--- src/rtl/qam_fifo_arb_ctrl_if.sv ---
// -----------------------------------------------------------------------------
// qam_fifo_arb_ctrl_if
//   Signal bundle between the QAM symbol FIFO controller, its two producers,
//   its consumer and the external fifo_mem instance.
//
//   Parameters : DATA_W symbol width, ADDR_W memory index width,
//                PTR_W pointer width presented to the memory (>= ADDR_W+1).
//   Modports   : slave  - the controller (qam_fifo_arb_ctrl)
//                master - the surrounding logic (producers, consumer, memory)
//   Groups     : req0_* / req1_* producer handshakes, pop/pop_valid consumer
//                handshake, mem_* memory port controls, full/empty/level/owner
//                status.
//   Optional   : QAM_FIFO_ERR_FLAG_EN adds err_clr, ovf_err and udf_err.
// -----------------------------------------------------------------------------
interface qam_fifo_arb_ctrl_if #(
  parameter int DATA_W = 8,
  parameter int ADDR_W = 2,
  parameter int PTR_W  = 4
);
  // Producer 0
  logic              req0_valid;
  logic              req0_last;
  logic [DATA_W-1:0] req0_data;
  logic              req0_ready;
  // Producer 1
  logic              req1_valid;
  logic              req1_last;
  logic [DATA_W-1:0] req1_data;
  logic              req1_ready;
  // Consumer
  logic              pop;
  logic              pop_valid;
  // Memory port controls
  logic              mem_wr_en;
  logic [PTR_W-1:0]  mem_wr_ptr;
  logic [DATA_W-1:0] mem_wr_data;
  logic              mem_rd_en;
  logic [PTR_W-1:0]  mem_rd_ptr;
  // Status
  logic              full;
  logic              empty;
  logic [ADDR_W:0]   level;
  logic [1:0]        owner;
`ifdef QAM_FIFO_ERR_FLAG_EN
  logic              err_clr;
  logic              ovf_err;
  logic              udf_err;
`endif

  modport slave (
    input  req0_valid, req0_last, req0_data,
    input  req1_valid, req1_last, req1_data,
    input  pop,
`ifdef QAM_FIFO_ERR_FLAG_EN
    input  err_clr,
    output ovf_err, udf_err,
`endif
    output req0_ready, req1_ready,
    output pop_valid,
    output mem_wr_en, mem_wr_ptr, mem_wr_data,
    output mem_rd_en, mem_rd_ptr,
    output full, empty, level, owner
  );

  modport master (
    output req0_valid, req0_last, req0_data,
    output req1_valid, req1_last, req1_data,
    output pop,
`ifdef QAM_FIFO_ERR_FLAG_EN
    output err_clr,
    input  ovf_err, udf_err,
`endif
    input  req0_ready, req1_ready,
    input  pop_valid,
    input  mem_wr_en, mem_wr_ptr, mem_wr_data,
    input  mem_rd_en, mem_rd_ptr,
    input  full, empty, level, owner
  );
endinterface : qam_fifo_arb_ctrl_if

--- src/rtl/qam_fifo_arb_ctrl.sv ---
// -----------------------------------------------------------------------------
// qam_fifo_arb_ctrl
//   Controller for the 4-entry symbol FIFO (fifo_mem) of the QAM datapath.
//   - Shares the memory write port between two producers with round-robin,
//     burst-locked arbitration (IDLE / OWN0 / OWN1).
//   - Owns the write/read pointers and derives full, empty and level.
//   - Issues the read enable for an accepted pop and flags pop_valid one cycle
//     later, aligned with the memory's registered data_out.
//   The memory itself lives outside this block.
//
//   Ports:
//     clk    - single clock, all state on posedge
//     rst_n  - asynchronous active-low reset
//     fifo_if (qam_fifo_arb_ctrl_if.slave) - producer, consumer, memory and
//            status signals.
//
//   Optional feature macro: QAM_FIFO_ERR_FLAG_EN
//     When defined, sticky overflow / underflow flags are added (ovf_err,
//     udf_err) with a clear input (err_clr). When undefined those signals do
//     not exist and no error state is built.
// -----------------------------------------------------------------------------
module qam_fifo_arb_ctrl #(
  parameter int DATA_W = 8,
  parameter int ADDR_W = 2,
  parameter int PTR_W  = 4   // must be >= ADDR_W+1; extra upper bits read as 0
) (
  input  logic                   clk,
  input  logic                   rst_n,
  qam_fifo_arb_ctrl_if.slave     fifo_if
);

  typedef logic [ADDR_W:0] ptr_t;  // index bits plus one wrap bit

  typedef enum logic [1:0] {
    ST_IDLE = 2'd0,
    ST_OWN0 = 2'd1,
    ST_OWN1 = 2'd2
  } state_e;

  // ---------------------------------------------------------------------------
  // State
  // ---------------------------------------------------------------------------
  state_e state_q, state_d;
  logic   rr_last_q, rr_last_d;   // 1: producer 1 won the last IDLE pick
  ptr_t   wr_ptr_q, wr_ptr_d;
  ptr_t   rd_ptr_q, rd_ptr_d;
  logic   pop_valid_q, pop_valid_d;

  // ---------------------------------------------------------------------------
  // Status from current-state pointers only, so a same-cycle pop never makes
  // room for a push and a same-cycle push never feeds a pop.
  // ---------------------------------------------------------------------------
  logic full, empty;

  assign empty = (wr_ptr_q == rd_ptr_q);
  assign full  = (wr_ptr_q[ADDR_W-1:0] == rd_ptr_q[ADDR_W-1:0]) &&
                 (wr_ptr_q[ADDR_W]     != rd_ptr_q[ADDR_W]);

  // ---------------------------------------------------------------------------
  // Arbitration and handshake
  // ---------------------------------------------------------------------------
  logic [1:0]        valid_vec;
  logic [1:0]        grant;       // one-hot {req1,req0}; also the owner output
  logic [1:0]        ready;
  logic              push;
  logic              push_last;
  logic              pop_acc;
  logic [DATA_W-1:0] wr_data;

  assign valid_vec = {fifo_if.req1_valid, fifo_if.req0_valid};

  // NOTE: every signal assigned in this block gets a default first, so no path
  // leaves one unassigned and no latch is inferred.
  always_comb begin
    state_d   = state_q;
    rr_last_d = rr_last_q;
    grant     = 2'b00;

    case (state_q)
      ST_IDLE: begin
        // Round-robin only matters on contention: the producer that did not
        // win last time takes the pick.
        if (valid_vec == 2'b11) begin
          grant = rr_last_q ? 2'b01 : 2'b10;
        end else if (valid_vec[0]) begin
          grant = 2'b01;
        end else if (valid_vec[1]) begin
          grant = 2'b10;
        end
      end
      // A locked owner keeps the grant even while its valid is low.
      ST_OWN0: grant = 2'b01;
      ST_OWN1: grant = 2'b10;
      default: grant = 2'b00;
    endcase

    ready     = grant & {2{~full}};
    push      = |(ready & valid_vec);
    push_last = grant[1] ? fifo_if.req1_last : fifo_if.req0_last;
    wr_data   = grant[1] ? fifo_if.req1_data : fifo_if.req0_data;

    if (push) begin
      case (state_q)
        ST_IDLE: begin
          rr_last_d = grant[1];
          // A single-beat burst (last on its first beat) never locks.
          if (!push_last) begin
            state_d = grant[1] ? ST_OWN1 : ST_OWN0;
          end
        end
        ST_OWN0, ST_OWN1: begin
          if (push_last) begin
            state_d = ST_IDLE;
          end
        end
        default: state_d = ST_IDLE;
      endcase
    end
  end

  // Pop acceptance depends only on pop and the registered pointers; it has no
  // path into the producer ready signals.
  assign pop_acc     = fifo_if.pop && !empty;
  assign wr_ptr_d    = push    ? wr_ptr_q + ptr_t'(1) : wr_ptr_q;
  assign rd_ptr_d    = pop_acc ? rd_ptr_q + ptr_t'(1) : rd_ptr_q;
  assign pop_valid_d = pop_acc;

  // NOTE: state updates use non-blocking assignments so every register samples
  // the pre-edge values regardless of statement order.
  always_ff @(posedge clk or negedge rst_n) begin
    if (!rst_n) begin
      state_q     <= ST_IDLE;
      rr_last_q   <= 1'b1;      // producer 0 wins the first contention
      wr_ptr_q    <= '0;
      rd_ptr_q    <= '0;
      pop_valid_q <= 1'b0;
    end else begin
      state_q     <= state_d;
      rr_last_q   <= rr_last_d;
      wr_ptr_q    <= wr_ptr_d;
      rd_ptr_q    <= rd_ptr_d;
      pop_valid_q <= pop_valid_d;
    end
  end

  // ---------------------------------------------------------------------------
  // Outputs. The memory array is outside this block; its contents are never
  // cleared, and resetting the pointers is what discards buffered entries.
  // ---------------------------------------------------------------------------
  assign fifo_if.req0_ready  = ready[0];
  assign fifo_if.req1_ready  = ready[1];
  assign fifo_if.owner       = grant;
  assign fifo_if.mem_wr_en   = push;
  assign fifo_if.mem_wr_data = wr_data;
  assign fifo_if.mem_wr_ptr  = PTR_W'(wr_ptr_q);
  assign fifo_if.mem_rd_en   = pop_acc;
  assign fifo_if.mem_rd_ptr  = PTR_W'(rd_ptr_q);
  assign fifo_if.pop_valid   = pop_valid_q;
  assign fifo_if.full        = full;
  assign fifo_if.empty       = empty;
  assign fifo_if.level       = wr_ptr_q - rd_ptr_q;   // modulo 2**(ADDR_W+1)

`ifdef QAM_FIFO_ERR_FLAG_EN
  // ---------------------------------------------------------------------------
  // Sticky error flags. Overflow: the granted (owning or picked) producer
  // presents a beat while full. Underflow: a pop while empty. A set in the
  // same cycle as err_clr wins.
  // ---------------------------------------------------------------------------
  logic ovf_q, ovf_d;
  logic udf_q, udf_d;
  logic ovf_set, udf_set;

  assign ovf_set = full && |(grant & valid_vec);
  assign udf_set = fifo_if.pop && empty;

  always_comb begin
    ovf_d = ovf_q;
    udf_d = udf_q;
    if (fifo_if.err_clr) begin
      ovf_d = 1'b0;
      udf_d = 1'b0;
    end
    if (ovf_set) ovf_d = 1'b1;
    if (udf_set) udf_d = 1'b1;
  end

  always_ff @(posedge clk or negedge rst_n) begin
    if (!rst_n) begin
      ovf_q <= 1'b0;
      udf_q <= 1'b0;
    end else begin
      ovf_q <= ovf_d;
      udf_q <= udf_d;
    end
  end

  assign fifo_if.ovf_err = ovf_q;
  assign fifo_if.udf_err = udf_q;
`endif

endmodule : qam_fifo_arb_ctrl

--- src/flat_wrapper.sv ---
// flat-port wrapper written by rule: the top's interface ports become plain ports
module qam_fifo_arb_ctrl_flat 
#(
  parameter int DATA_W = 8,
  parameter int ADDR_W = 2,
  parameter int PTR_W  = 4                                                     
)
  (clk, rst_n, fifo_if_req0_valid, fifo_if_req0_last, fifo_if_req0_data, fifo_if_req1_valid, fifo_if_req1_last, fifo_if_req1_data, fifo_if_pop, fifo_if_req0_ready, fifo_if_req1_ready, fifo_if_pop_valid, fifo_if_mem_wr_en, fifo_if_mem_wr_ptr, fifo_if_mem_wr_data, fifo_if_mem_rd_en, fifo_if_mem_rd_ptr, fifo_if_full, fifo_if_empty, fifo_if_level, fifo_if_owner);
  qam_fifo_arb_ctrl_if #(.DATA_W(DATA_W), .ADDR_W(ADDR_W), .PTR_W(PTR_W)) fifo_if_i ();
  input  logic clk;
  input  logic rst_n;
  input wire logic [$bits(fifo_if_i.req0_valid)-1:0] fifo_if_req0_valid;
  input wire logic [$bits(fifo_if_i.req0_last)-1:0] fifo_if_req0_last;
  input wire logic [$bits(fifo_if_i.req0_data)-1:0] fifo_if_req0_data;
  input wire logic [$bits(fifo_if_i.req1_valid)-1:0] fifo_if_req1_valid;
  input wire logic [$bits(fifo_if_i.req1_last)-1:0] fifo_if_req1_last;
  input wire logic [$bits(fifo_if_i.req1_data)-1:0] fifo_if_req1_data;
  input wire logic [$bits(fifo_if_i.pop)-1:0] fifo_if_pop;
  output wire logic [$bits(fifo_if_i.req0_ready)-1:0] fifo_if_req0_ready;
  output wire logic [$bits(fifo_if_i.req1_ready)-1:0] fifo_if_req1_ready;
  output wire logic [$bits(fifo_if_i.pop_valid)-1:0] fifo_if_pop_valid;
  output wire logic [$bits(fifo_if_i.mem_wr_en)-1:0] fifo_if_mem_wr_en;
  output wire logic [$bits(fifo_if_i.mem_wr_ptr)-1:0] fifo_if_mem_wr_ptr;
  output wire logic [$bits(fifo_if_i.mem_wr_data)-1:0] fifo_if_mem_wr_data;
  output wire logic [$bits(fifo_if_i.mem_rd_en)-1:0] fifo_if_mem_rd_en;
  output wire logic [$bits(fifo_if_i.mem_rd_ptr)-1:0] fifo_if_mem_rd_ptr;
  output wire logic [$bits(fifo_if_i.full)-1:0] fifo_if_full;
  output wire logic [$bits(fifo_if_i.empty)-1:0] fifo_if_empty;
  output wire logic [$bits(fifo_if_i.level)-1:0] fifo_if_level;
  output wire logic [$bits(fifo_if_i.owner)-1:0] fifo_if_owner;
  assign fifo_if_i.req0_valid = fifo_if_req0_valid;
  assign fifo_if_i.req0_last = fifo_if_req0_last;
  assign fifo_if_i.req0_data = fifo_if_req0_data;
  assign fifo_if_i.req1_valid = fifo_if_req1_valid;
  assign fifo_if_i.req1_last = fifo_if_req1_last;
  assign fifo_if_i.req1_data = fifo_if_req1_data;
  assign fifo_if_i.pop = fifo_if_pop;
  assign fifo_if_req0_ready = fifo_if_i.req0_ready;
  assign fifo_if_req1_ready = fifo_if_i.req1_ready;
  assign fifo_if_pop_valid = fifo_if_i.pop_valid;
  assign fifo_if_mem_wr_en = fifo_if_i.mem_wr_en;
  assign fifo_if_mem_wr_ptr = fifo_if_i.mem_wr_ptr;
  assign fifo_if_mem_wr_data = fifo_if_i.mem_wr_data;
  assign fifo_if_mem_rd_en = fifo_if_i.mem_rd_en;
  assign fifo_if_mem_rd_ptr = fifo_if_i.mem_rd_ptr;
  assign fifo_if_full = fifo_if_i.full;
  assign fifo_if_empty = fifo_if_i.empty;
  assign fifo_if_level = fifo_if_i.level;
  assign fifo_if_owner = fifo_if_i.owner;
  qam_fifo_arb_ctrl #(.DATA_W(DATA_W), .ADDR_W(ADDR_W), .PTR_W(PTR_W)) u_core (.clk(clk), .rst_n(rst_n), .fifo_if(fifo_if_i));
endmodule
--- config.mk ---
export PLATFORM = asap7
export DESIGN_NAME = qam_fifo_arb_ctrl_flat
export DESIGN_NICKNAME = d
export VERILOG_FILES = /design/src/rtl/qam_fifo_arb_ctrl_if.sv /design/src/rtl/qam_fifo_arb_ctrl.sv /design/src/flat_wrapper.sv
export SDC_FILE = /design/constraint.sdc
export NUM_CORES = 1
export LEC_CHECK = 0
export ABC_AREA = 1
export BUFFER_PORTS_ARGS = -buffer_cell BUFx2_ASAP7_75t_R
export CAP_MARGIN = 5
export CORE_UTILIZATION = 52
export CORNER = TC
export DETAILED_ROUTE_END_ITERATION = 10
export PLACE_DENSITY = 0.84
export SLEW_MARGIN = 20
export SYNTH_ARGS = -nofsm -noshare
export SYNTH_HDL_FRONTEND = slang
export SYNTH_SLANG_ARGS = --single-unit
--- constraint.sdc ---
# times in ps, capacitances in fF
create_clock -name clk -period 640 [get_ports clk]
set_input_delay 128 -clock clk [delete_from_list [all_inputs] [get_ports clk]]
set_output_delay 128 -clock clk [all_outputs]
set_load 0.5 [all_outputs]
**Word level (Yosys, flattened, before mapping)**

Cells that the tools add are included.

- Bits in registers: 10
- Bits in latches: 0
- Memory bits (writable): 0
- Memory bits (read-only): 0
- Logic and storage cells: 38
- Memories: 0

- $add $sub $neg: 3
- $mul: 0
- Divide/modulo/power cells: 0
- Order comparisons: 0
- Equal/unequal tests: 8
- Shift operators: 0
- Mux-type cells: 11
- Bitwise gates (word level): 3
- Reduce and logical (&&, ||, !) cells: 8

Operators by type and width:

| cell | number |
|---|---|
| two-way mux 2 bit | 7 |
| two-way mux 8 bit | 1 |
| adder 3 x 1 -> 3 bit, second input constant | 2 |
| case mux 2 bit (3 select lines) | 1 |
| AND 2 bit | 2 |
| == test 2 bit, second input constant | 2 |
| case mux 2 bit (2 select lines) | 1 |
| OR reduction 2 bit | 2 |
| == test 3 bit | 1 |
| AND reduction 3 bit | 1 |
| subtractor 3 bit | 1 |
| == test 2 x 1 -> 1 bit, second input constant | 1 |
| == test 2 bit | 1 |
| logical AND 1 bit | 2 |
| zero test 2 bit | 1 |
| != test 2 x 1 -> 1 bit, second input constant | 1 |
| != test 2 bit, second input constant | 1 |
| AND reduction 2 bit | 1 |
| zero test 1 bit | 1 |
| two-way mux 1 bit | 1 |
| != test 1 bit | 1 |
| inverter 1 bit | 1 |

**Logic depth before layout (Yosys ltp)**

- Depth after elaboration: 8
- Depth in mapped cells: 8

**Least setup slack after synthesis**

No wires, ideal clock.

- Kind: input to output
- Start: input port fifo_if_req1_valid
- End: output port fifo_if_mem_wr_en
- Data arrival time: 249.1 ps
- Data required time: 512.0 ps
- Slack: 262.9 ps
- Cell stages on the path: 5
- Cells stage by stage: AND2x2 AOI21x1 AOI21x1 NAND2x2 NAND2x2

- Word-level cells in the longest chain between the ends: 7
- Elaborated cells between the ends (all ways): 8
- Those cells by class: 1 x eq/ne; 4 x mux; 2 x bitwise; 1 x reduce/logical

RTL lines:

| what | RTL line | RTL |
|---|---|---|
| start, declared | flat_wrapper.sv:15 | `input wire logic [$bits(fifo_if_i.req1_valid)-1:0] fifo_if_req1_valid;` |
| two-way mux 2 bit | qam_fifo_arb_ctrl.sv:87 | `end else if (valid_vec[1]) begin` |
| two-way mux 2 bit | qam_fifo_arb_ctrl.sv:85 | `end else if (valid_vec[0]) begin` |
| two-way mux 2 bit * | qam_fifo_arb_ctrl.sv:83 | `if (valid_vec == 2'b11) begin` |
| case mux 2 bit (3 select lines) * | qam_fifo_arb_ctrl.sv:79 | `case (state_q)` |
| AND 2 bit * | qam_fifo_arb_ctrl.sv:97 | `ready = grant & {2{~full}};` |
| named net fifo_if_req1_ready | flat_wrapper.sv:20 | `output wire logic [$bits(fifo_if_i.req1_ready)-1:0] fifo_if_req1_ready;` |
| AND 2 bit * | qam_fifo_arb_ctrl.sv:98 | `push = \|(ready & valid_vec);` |
| OR reduction 2 bit * | qam_fifo_arb_ctrl.sv:98 |  |
| end, declared | flat_wrapper.sv:22 | `output wire logic [$bits(fifo_if_i.mem_wr_en)-1:0] fifo_if_mem_wr_en;` |

The timed path passes the listed nets; every way through them passes the cells marked *.

**Worst setup path after layout**

- Start: input port fifo_if_req1_valid
- End: output port fifo_if_mem_wr_en

- Word-level cells in the longest chain between the ends: 7
- Elaborated cells between the ends (all ways): 8
- Those cells by class: 1 x eq/ne; 4 x mux; 2 x bitwise; 1 x reduce/logical

RTL lines:

| what | RTL line |
|---|---|
| two-way mux 2 bit | qam_fifo_arb_ctrl.sv:87 |
| two-way mux 2 bit | qam_fifo_arb_ctrl.sv:85 |
| two-way mux 2 bit | qam_fifo_arb_ctrl.sv:83 |
| case mux 2 bit (3 select lines) | qam_fifo_arb_ctrl.sv:79 |
| AND 2 bit | qam_fifo_arb_ctrl.sv:97 |
| AND 2 bit * | qam_fifo_arb_ctrl.sv:98 |
| OR reduction 2 bit * | qam_fifo_arb_ctrl.sv:98 |

Mark *: on every way between the ends. The rest lies on a longest branch, timed or not.

==> flow_metrics.tcl <==
set metrics [dict create \
    status "finished clean" \
    r2r_slack_ps 349 \
    synth_cells 117 \
    clk_latency_ps 41 \
    powerDensity_nw_per_um2 12200 \
    finalWirelength_um 293 \
    drv_slew 0 \
    nets 201 \
    slew_headroom 0.719 \
    core_um2 24.9 \
    layout-drive-gt1-share 0.443 \
    yosys_warnings 1 \
    fmax_ghz 2.21 \
    die_y_um 7.19 \
    post_drt_via_cell_ratio 5.25 \
    portBuffers 48 \
    ant_nets 0 \
    fin_crit_sh 0.707 \
    ys_seq_area_frac 0.271 \
    grt_max_degree 13 \
    maxCapViolations 0 \
    worstPathRequired_ps 512 \
    h-tree-depth 1 \
    ioPinCount 51 \
    tns_ps 0 \
    finalHoldViolCount 0 \
    grt_overflow 0 \
    cp_max_fo 9 \
    start_kind "input pin" \
    cts_sinks 10 \
    final_area_um2 19.1 \
    worstSetupPathType "input pin to output port" \
    cts_buffer_depth 2 \
    syn-cell-area_um2 14.0 \
    rows 18 \
    hold_buffers 0 \
    ys_seq_elements 10 \
    cp.arrival_ps 325 \
    synth-main-ff-cell "DFFASRHQNx1" \
    hp-class "flop to flop" \
    layout_common_cells "BUFx2, INVx1, NAND2x1" \
    cts_tree "built" \
    yosysUniqueCellTypes 20 \
    synth_largest_area_cell "DFFASRHQNx1" \
    dp_hpwl_um 259 \
    vias 1112 \
    syn2layout_area_growth_pct 36.9 \
    grtUsageTotal 0.0754 \
    fill_cells 148 \
    path_clk_slew_ps 20 \
    place_congestion 0.472 \
    syn_area_per_cell_um2 0.120 \
    cts.repair.resized 0 \
    ff2ff_path_depth 7 \
    drt-initial-drc-count 18 \
    antenna_cells 0 \
    post-cts-setup-buffers 0 \
    ir_worst_vdd_uv 4620 \
    rsz0062_at_grt "no" \
    setup_viol 0 \
    fin_crit_ps 453 \
    endpoint_kind "output port" \
    cts-root-buf "BUFx2" \
    hold_start "u_core.wr_ptr_q[2]" \
    initial_utilization 0.561 \
    skew_ps 3.07 \
    hold_path_end "u_core.wr_ptr_q[2]" \
    numCtsBuffers 3 \
    dieArea_um2 51.6 \
    power_w 0.000233 \
    grt_pass1_wl_um 488 \
    placed_cell_area_um2 18.7 \
    die_x_um 7.19 \
    r2r-start "u_core.state_q[0]" \
    synth_top_area_frac 0.271 \
    worst_slew_pin_slew_ps 89.8 \
    whs_path_depth 1 \
    p_leak_nw 13.0 \
    r2r_end "u_core.wr_ptr_q[1]" \
    ys_async_sr_fraction 1.00 \
    mostFrequentLayoutCell "BUFx2" \
    drt_first_pass_iters 2 \
    first_global_vias 1121 \
    post_drt_wl_per_cell_um 1.38 \
    synth.area.top_cells "DFFASRHQNx1, XOR2x2, NAND2x1" \
    drcViolationCount 0 \
]
worst max-delay path, stage by stage:
cell and delay [ps]:
BUFx2 25, AND2x2 27, AOI21x1 36, AOI21x1 32, NAND2x2 26, NAND2x2 21
BUFx2 24
cells in the mapped netlist, types with 3 or more instances:
master / n
AND2x2: 12
AO21x1: 10
AOI21x1: 8
BUFx2: 3
DFFASRHQNx1: 10
INVx1: 20
NAND2x1: 14
NAND2x2: 3
NOR2x1: 10
OAI21x1: 10
XOR2x2: 8
worst max path at each step:
stage | startpoint | end | slack (ps) | cells after the start
final | fifo_if_req1_valid | fifo_if_mem_wr_en | 187 | 7
after global routing | u_core.state_q[0] | fifo_if_mem_wr_en | 175 | 7
after CTS | fifo_if_req1_valid | fifo_if_mem_wr_en | 189 | 7
after detailed placement | fifo_if_req1_valid | fifo_if_mem_wr_en | 189 | 7
after global placement | fifo_if_req1_valid | fifo_if_mem_wr_en | 195 | 7
after floorplan | fifo_if_req1_valid | fifo_if_mem_wr_en | 263 | 5
cell families after synthesis:
kind of cell / count (synthesis) / share of synthesized area
AOI/OAI and AO/OA: 29 / 0.223
DFF: 10 / 0.271
and+or+nand+nor: 42 / 0.291
adders and majority gates: 1 / 0.0146
xor gates and xnor gates: 10 / 0.116
buffers and inverters: 23 / 0.0782
other: 2 / 0.00626
metrics by stage:
stage          worst slack (ps)  hold slack [ps]   util  std cells
2_1_floorplan               263             65.9      -        127
3_3_place_gp                195             69.2  0.752        208
3_5_place_dp                189             69.6  0.752        208
4_1_cts                     189             69.2  0.768        212
5_1_grt                     175             72.8  0.768        212
6_report                    187             69.1  0.768        212
routing by layer:
metal | wire length, um | vias to the layer above | global-route usage | share of wire
M1 | - | 459 | - | -
M2 | 112 | 564 | 0.168 | 0.38
M3 | 119 | 70 | 0.133 | 0.41
M4 | 41 | 19 | 0.0270 | 0.14
M5 | 19 | 0 | 0.0452 | 0.065
M6 | 0 | 0 | 0 | 0
M7 | 0 | - | 0 | 0
registers in the layout (all words and copies together), names as in the netlist:
register and cells:
u_core.state_q 2, u_core.fifo_if.pop_valid 1, u_core.rd_ptr_q 3, u_core.rr_last_q 1
u_core.wr_ptr_q 3
where the power goes:
part | internal [W] | total (W) | switching (W)
Sequential | 0.0000320 | 0.0000444 | 0.0000125
Clock | 0.00000998 | 0.0000168 | 0.00000680
Combinational | 0.0000864 | 0.000172 | 0.0000856
Total | 0.000128 | 0.000233 | 0.000105
cell type report:
| class | count | area (um2) | area share |
|---|---|---|---|
| Inverter | 20 | 0.875 | 0.0457 |
| Tie cell | 12 | 0.525 | 0.0274 |
| Tap cell | 36 | 1.05 | 0.0548 |
| Sequential cell | 10 | 3.79 | 0.198 |
| Clock buffer | 4 | 0.394 | 0.0206 |
| Timing Repair Buffer | 48 | 3.50 | 0.183 |
| Multi-Input combinational cell | 82 | 9.01 | 0.471 |
(Power assumes the default switching activity.)
